**src/rtl/instr_ptr_pkg.sv**
```systemverilog
// Shared processor constants: instruction-address width agreed by the decoder,
// the instruction pointer and the instruction memory.
package instr_ptr_pkg;

  localparam int unsigned IADDR_W = 8;

endpackage : instr_ptr_pkg

```
**src/rtl/instr_ptr.sv**
```systemverilog
// Instruction pointer: synchronous reset, absolute load, or increment by one.
// Priority is reset > load > enable > hold.
module instr_ptr
  import instr_ptr_pkg::*;
#(
  parameter int unsigned       WIDTH     = IADDR_W,
  parameter logic [WIDTH-1:0]  RESET_VAL = '0
) (
  input  logic             clk,
  input  logic             rst_n,
  input  logic             enable,
  input  logic             load_enable,
  input  logic [WIDTH-1:0] load_val,
  output logic [WIDTH-1:0] ptr_out
);

  logic [WIDTH-1:0] ptr_q;
  logic [WIDTH-1:0] ptr_d;

  // Load overrides increment; the increment wraps silently modulo 2^WIDTH.
  always_comb begin
    ptr_d = ptr_q;
    if (load_enable) begin
      ptr_d = load_val;
    end else if (enable) begin
      ptr_d = WIDTH'(ptr_q + WIDTH'(1));
    end
  end

  always_ff @(posedge clk) begin
    if (!rst_n) begin
      ptr_q <= RESET_VAL;
    end else begin
      ptr_q <= ptr_d;
    end
  end

  assign ptr_out = ptr_q;

`ifndef SYNTHESIS
  a_load_visible : assert property (@(posedge clk) disable iff (!rst_n)
    load_enable |=> (ptr_out == $past(load_val)));

  a_incr_by_one : assert property (@(posedge clk) disable iff (!rst_n)
    (enable && !load_enable) |=> (ptr_out == WIDTH'($past(ptr_out) + WIDTH'(1))));
`endif

endmodule : instr_ptr

```
**config.mk**
```make
export PLATFORM = ihp-sg13g2
export DESIGN_NAME = instr_ptr
export DESIGN_NICKNAME = d
export VERILOG_FILES = /design/src/rtl/instr_ptr_pkg.sv /design/src/rtl/instr_ptr.sv
export SDC_FILE = /design/constraint.sdc
export NUM_CORES = 1
export LEC_CHECK = 0
export BUFFER_PORTS_ARGS = -buffer_cell sg13g2_buf_2
export CAP_MARGIN = 20
export CORE_AREA = 22 22 85 88
export CTS_BUF_LIST = sg13g2_buf_8
export DETAILED_ROUTE_END_ITERATION = 8
export DIE_AREA = 0 0 107 110
export PLACE_DENSITY = 0.38
export SYNTH_ARGS = -nofsm -noshare
export SYNTH_HDL_FRONTEND = slang
export SYNTH_SLANG_ARGS = --single-unit
```
**constraint.sdc**
```tcl
create_clock -name clk -period 1 [get_ports clk]
set_input_delay 0.3 -clock clk [delete_from_list [all_inputs] [get_ports clk]]
set_output_delay 0.3 -clock clk [all_outputs]
set_load 0.01 [all_outputs]
```
**Word level (Yosys, flattened, before mapping)**

Index checks and enable logic that the tools add are counted.

- Register bits: 8
- Latch bits: 0
- Memory bits (writable): 0
- Bits in read-only memories: 0
- Input port bits: 12
- Output and inout port bits: 8
- Logic and storage cells: 5
- Memories: 0

- Add/sub/neg operators: 1
- Multipliers: 0
- Div/mod/pow operators: 0
- $lt $le $gt $ge: 0
- Eq/ne operators: 0
- Shift operators: 0
- Multiplexer cells: 2
- Bitwise logic cells: 0
- Reduce and logical (&&, ||, !) cells: 1

Operators with widths:

| operator | number |
|---|---|
| $mux W8 | 2 |
| $add A8 B1 Y8 const B | 1 |
| $reduce_bool A2 Y1 | 1 |

**Depth between registers and ports, before layout**

Gate-level depths: netlist of run 1.

- Depth in word-level cells: 3
- Gate-level depth with buffers: 4
- Mapped depth without buffers: 4

**Worst setup path after synthesis of run 1**

OpenSTA, ideal clock, no wires.

- Path kind: input to register
- Start point: input enable
- End point: register ptr_q[6] (netlist: ptr_out[6])
- Setup time: 0.124 ns
- Arrival: 0.811 ns
- Data required time: 0.876 ns
- Path slack: 0.066 ns
- Stages: 4
- Path buffers: 0
- Cells stage by stage: and4_2 > nand4_1 > xor2_1 > a21oi_1

- Word-level cells in the longest chain between the ends: 1

Ends and longest elaborated chain:

| what | line | text |
|---|---|---|
| start, declared | instr_ptr.sv:11 | `input logic enable,` |
| $reduce_bool A2 Y1 (no line) | - |  |
| end signal, assigned | instr_ptr.sv:34 | `ptr_q <= ptr_d;` |
| end, declared | instr_ptr.sv:17 | `logic [WIDTH-1:0] ptr_q;` |

No other way between the ends.
A chain may end at the register's enable or synchronous reset.

**Worst setup path in the final report of run 1**

- Start point: register ptr_q[1] (netlist: ptr_out[1])
- End point: register ptr_q[6] (netlist: ptr_out[6])

- Word-level cells in the longest chain between the ends: 3

Ends and longest elaborated chain:

| what | line | text |
|---|---|---|
| $add A8 B1 Y8 | instr_ptr.sv:26 | `ptr_d = WIDTH'(ptr_q + WIDTH'(1));` |
| $mux W8 | instr_ptr.sv:25 | `end else if (enable) begin` |
| $mux W8 | instr_ptr.sv:23 | `if (load_enable) begin` |

No other way between the ends. The select of a mux whose other input is x is not followed.

==> results of run 1 <==
==> logic make-up (layout without fill, tap and decap cells) <==
| family | after synthesis | after routing | share of synthesized area [%] |
|---|---|---|---|
| simple gates | 15 | 15 | 18.2 |
| compound gates | 15 | 15 | 16.8 |
| other cells | 1 | 8 | 0.897 |
| flops | 8 | 8 | 48.4 |
| xor+xnor | 7 | 7 | 12.6 |
| buf+inv | 4 | 31 | 3.14 |
==> worst min-delay path by stage <==
stage / from / end / slack (ns) / cells after the start
floorplan: ptr_out[6] / ptr_out[6] / 0.37 / 2
global placement: ptr_out[6] / ptr_out[6] / 0.36 / 2
detailed placement: ptr_out[6] / ptr_out[6] / 0.38 / 2
CTS: load_val[2] / ptr_out[2] / 0.37 / 3
global route: load_val[4] / ptr_out[4] / 0.38 / 3
finish: load_val[2] / ptr_out[2] / 0.37 / 3
==> power by group through the flow <==
stage / combinational, W / clock (W) / sequential, W
after floorplan: 0.0000355 / 0 / 0.000477
after global placement: 0.0000860 / 0 / 0.000474
after detailed placement: 0.0000859 / 0 / 0.000474
after CTS: 0.0000865 / 0.000321 / 0.000471
after global routing: 0.0000959 / 0.000333 / 0.000474
final: 0.0000844 / 0.000312 / 0.000471
==> stage by stage <==
step	setup TNS, ns	cell area, sq um	instances
after floorplan	0	860	57
after global placement	-0.0241	1070	81
after detailed placement	-0.0353	1070	81
after CTS	0	1140	84
after global routing	0	1140	84
final	0	1140	84
==> critical path: stages, from the launching register on <==
cell and delay, ns:
dfrbpq_1 0.23, and4_2 0.22, nand4_1 0.14, xor2_1 0.12, a21oi_1 0.07
==> cell usage after synthesis <==
master | instances | area (sq um)
and4_1 | 1 | 14.5
nand2b_1 | 1 | 9.07
nor3_1 | 1 | 9.07
o21ai_1 | 9 | 81.6
a21oi_1 | 6 | 54.4
dfrbpq_1 | 8 | 392
nand2_1 | 3 | 21.8
nand3_1 | 3 | 27.2
and2_1 | 3 | 27.2
xor2_1 | 4 | 58.1
nand4_1 | 2 | 21.8
tiehi | 1 | 7.26
and4_2 | 1 | 16.3
buf_1 | 2 | 14.5
inv_1 | 2 | 10.9
xnor2_1 | 3 | 43.5
==> layout by cell type (no fill, tap or decap), types with 2 or more instances in the layout <==
cell type / count
tiehi: 8
a21oi_1: 6
nand3_1: 3
xor2_1: 4
buf_1: 6
buf_2: 20
buf_8: 3
o21ai_1: 9
and2_1: 3
xnor2_1: 3
dfrbpq_1: 8
inv_1: 2
nand4_1: 2
nand2_1: 3
==> final cells by class <==
type / instances / area [sq um] / area share (%)
clock buffers: 3 / 70.8 / 6.20
inverters: 2 / 10.9 / 0.954
multi-input cells: 37 / 385 / 33.7
flip-flops and latches: 8 / 392 / 34.3
tie cells: 8 / 58.1 / 5.09
repair buffers: 26 / 225 / 19.7
==> routing by layer <==
layer	vias up	track usage (%)	part of all wire [%]	wire (um)
Metal1	242	-	-	-
Metal2	152	6.78	63	1180
Metal3	0	3.38	37	690
Metal4	0	0	0	0
Metal5	-	0	0	0
==> results.toml, run 1 <==
[sta]
slew_viol_final = 0
hold_ws_ns = 0.370
setup_violations = 0
fin_crit_sh_pct = 90.2
max_slew_margin_pct = 95.1
tightest_slew_ns = 0.122
rsz0062_at_grt = "false"
skew_ns = 0.000451
worst_slack_ns = 0.0976
drv_fanout = 0
finalCriticalPeriod_ns = 0.902
fmax_mhz = 1110
finalHoldViolCount = 0

[power]
p_switching_w = 0.000147
ir_drop_v = 0.00142
intPower_w = 0.000720
seq_power_share_pct = 54.3
p_leak_nw = 184
p_sw_share_pct = 16.9
p_clk_share_pct = 36.0
power.density_nw_per_um2 = 760
finalPower_w = 0.000867
comb_power_share_pct = 9.7

[drt]
vias_per_cell = 4.69
drtIter0Drc = 25
ant_nets = 0
finalWirelength_um = 1870
via_count = 394
drtPass1Iterations = 3
drc = 0
routedWlPerCell_um = 22.3

[floorplan]
io_pins = 20
coreArea_sq_um = 4040
die_h_um = 110
fp.dieArea_sq_um = 11800
rows = 17
initial_core_util_pct = 20.0
die_w_um = 107
num_tap_cells = 0

[finish]
nets = 98
syn_to_final_growth_pct = 41.0
largest_reg_flops = 8
antennaDiodeCount = 0
final_core_utilization_pct = 28.2
nFillCells = 290
drive_above_1_share_pct = 28.6

[place]
port_buffers = 19
globalplace.congestion = 0.458
place_hpwl_um = 1550
dpl_worst_slack_ns = -0.0316

[setup_path]
startpoint_type = "flip-flop"
r2r_start = "ptr_out[1]"
startpoint = "ptr_out[1]"
rr_endpoint = "ptr_out[6]"
crit_type = "flip-flop to flip-flop"
ff2ff_path_depth = 4
rrSetupSlack_ns = 0.1
critPathCapture = "ptr_out[6]"
path_max_fanout = 5
arrival_ns = 0.90
required_ns = 1.00
crit_path_end_kind = "flip-flop"

[logic_synthesis]
synth_cells = 50
ys_warn_count = 1
ys_ff_latch = 8
yosysSeqAreaShare_pct = 48.4
netlist_area_sq_um = 809
syn_avg_cell_area_sq_um = 16.2
ys_types = 16

[clock_network]
insertion_delay_ns = 0.12
h-tree-depth = 1
numCtsBuffers = 3
cts_tree = "built"
clk_path_buf_depth = 2
cts_setup_buffers = 0
hold_buffers = 0
cts-root-buf = "buf_8"
cts_sinks = 8
path_clk_slew_ns = 0.02
ctsResizeCount = 0

[grt]
grt_overflow_total = 0
grt_pass1_wl_um = 2870
grt_max_degree = 8
track_usage_pct = 2.44
grt_antenna_before_repair = 0
grt_pass1_vias = 471

[run_status]
outcome = "finished clean"

[hold_path]
min_path_type = "input port to flip-flop"

[flow_run]
maxCapViolations = 0
(Power assumes the default switching activity.)
==> inputs of run 2 (changes only) <==
SETUP_SLACK_MARGIN = 0.2   (was default)
==> run 2 against run 1 <==
  * Global-route usage about the same
  * Critical path depth decreased by 1
  * Combinational power increased by 28%
  * Critical path type is now flip-flop to output port
  * Critical endpoint is now ptr_out[0]
==> results.toml, run 2 (synthesized netlist as in run 1, its figures left out) <==
[floorplan]
initial_core_util_pct = 20.0
rows = 17
io_pins = 20
num_tap_cells = 0
die_h_um = 110
coreArea_sq_um = 4040
die_w_um = 107
fp.dieArea_sq_um = 11800

[drt]
vias_per_cell = 4.83
finalWirelength_um = 1960
drc = 0
drtIter0Drc = 11
routedWlPerCell_um = 21.0
ant_nets = 0
drtPass1Iterations = 4
wl_metal4_um = 36
metal3RoutedLength_um = 808
wl_metal2_um = 1110
via_count = 449

[flow_run]
maxCapViolations = 0

[grt]
grt_max_degree = 9
grt_overflow_total = 0
grt_antenna_before_repair = 0
grt_pass1_vias = 456
track_usage_pct = 2.48
grt_pass1_wl_um = 2930

[clock_network]
hold_buffers = 0
cts_tree = "built"
numCtsBuffers = 3
h-tree-depth = 1
path_clk_slew_ns = 0.02
cts_sinks = 8
cts-root-buf = "buf_8"
clk_path_buf_depth = 2
insertion_delay_ns = 0.12

[setup_path]
r2r_start = "ptr_out[0]"
slowest_stage = "dfrbpq_2"
path_max_fanout = 4
ff2ff_path_depth = 4
required_ns = 0.70
path_cells = "buf_1, buf_8, buf_2"
arrival_ns = 0.56
rrSetupSlack_ns = 0.17
critical_path_buf_inv_count = 3
rr_endpoint = "ptr_out[6]"
critPathMaxStageDelay_ns = 0.19
crit_path_end_kind = "output port"
startpoint_type = "flip-flop"
cp_top_family = "buffers and inverters"
crit_type = "flip-flop to output port"

[place]
post-place-cells = 79
place_hpwl_um = 1520
dpl_worst_slack_ns = 0.00444
port_buffers = 19
globalplace.congestion = 0.457

[power]
p_switching_w = 0.000155
p_leak_nw = 179
p_sw_share_pct = 17.2
comb_power_share_pct = 12.1
seq_power_share_pct = 52.6
power.density_nw_per_um2 = 716
ir_drop_v = 0.00226
intPower_w = 0.000743
p_clk_share_pct = 35.4

[finish]
antennaDiodeCount = 0
drive_above_1_share_pct = 36.6
largest_reg_flops = 8
final_common_cell = "buf_2"
nets = 106
nFillCells = 282
layout_common_cells = "buf_2 (23), o21ai_1 (9), buf_1 (9)"
fin_cells = 93
syn_to_final_growth_pct = 54.9

[sta]
worst_slack_ns = 0.144
tightest_slew_ns = 0.119
finalHoldViolCount = 0
fin_crit_sh_pct = 85.6
fmax_mhz = 1170
setup_tns_ns = 0
rsz0062_at_grt = "true"
skew_ns = 0.00111
max_slew_margin_pct = 95.3
slew_viol_final = 0
setup_violations = 0
drv_fanout = 0
finalCriticalPeriod_ns = 0.856

[hold_path]
holdPathEnd = "ptr_out[2]"
hold_start = "load_val[2]"
min_path_type = "input port to flip-flop"
whs_path_depth = 3

[run_status]
outcome = "finished clean"
==> run 2: changes by cell type in the layout (fill, tap and decap cells not counted), sizes merged <==
cell | previous run | this run
buf | 29 | 37
inv | 2 | 3
==> run 2: worst register-to-register path, stage delays in order (launching register included) <==
cell and delay (ns):
dfrbpq_2 0.19, and4_2 0.21, nand4_1 0.12, xor2_1 0.12
a21oi_1 0.07
==> run 2: worst max path at each step <==
stage	start	to	slack (ns)	cells after the start
finish	ptr_out[0]	ptr_out[0]	0.14	3
global route	ptr_out[0]	ptr_out[6]	0.10	4
CTS	ptr_out[0]	ptr_out[6]	0.17	4
detailed placement	enable	ptr_out[5]	0.004	5
global placement	enable	ptr_out[5]	0.003	5
floorplan	enable	ptr_out[5]	0.08	4
==> run 2: layer usage <==
layer / track usage, % / vias up / part of all wire (%)
Metal5: 0 / - / 0
Metal4: 0 / 0 / 1.8
Metal3: 3.79 / 8 / 41
Metal2: 6.41 / 182 / 57
Metal1: - / 259 / -
==> run 2: final cells by class <==
type / instances / area, sq um / share of cell area [%]
tie: 8 / 58.1 / 4.63
sequential: 8 / 399 / 31.8
clock buffer: 3 / 70.8 / 5.64
multi-input combinational: 37 / 388 / 31.0
clock inverter: 1 / 5.44 / 0.434
timing repair buffer: 34 / 321 / 25.6
inverter: 2 / 10.9 / 0.868
==> run 2: per-stage QoR <==
step	hold WS, ns	util (%)	area, sq um	power, W
after global routing	0.379	31.0	1250	0.000935
final	0.371	31.0	1250	0.000898
after detailed placement	0.365	26.7	1080	0.000566
after CTS	0.357	30.2	1220	0.000904
after global placement	0.370	26.7	1080	0.000567
after floorplan	0.359	-	867	0.000517
==> run 2: power by group through the flow <==
| stage | Clock, W | Sequential, W | Combinational, W |
|---|---|---|---|
| 5_1_grt | 0.000340 | 0.000474 | 0.000121 |
| 2_1_floorplan | 0 | 0.000481 | 0.0000356 |
| 4_1_cts | 0.000329 | 0.000472 | 0.000102 |
| 6_report | 0.000318 | 0.000472 | 0.000108 |
| 3_3_place_gp | 0 | 0.000480 | 0.0000864 |
| 3_5_place_dp | 0 | 0.000480 | 0.0000861 |
==> run 2: what timing repair did <==
action	4_1_cts	5_1_grt
gates resized for setup	0	3
pin swaps	7	7
setup endpoints to repair	5	8
setup buffers	8	2
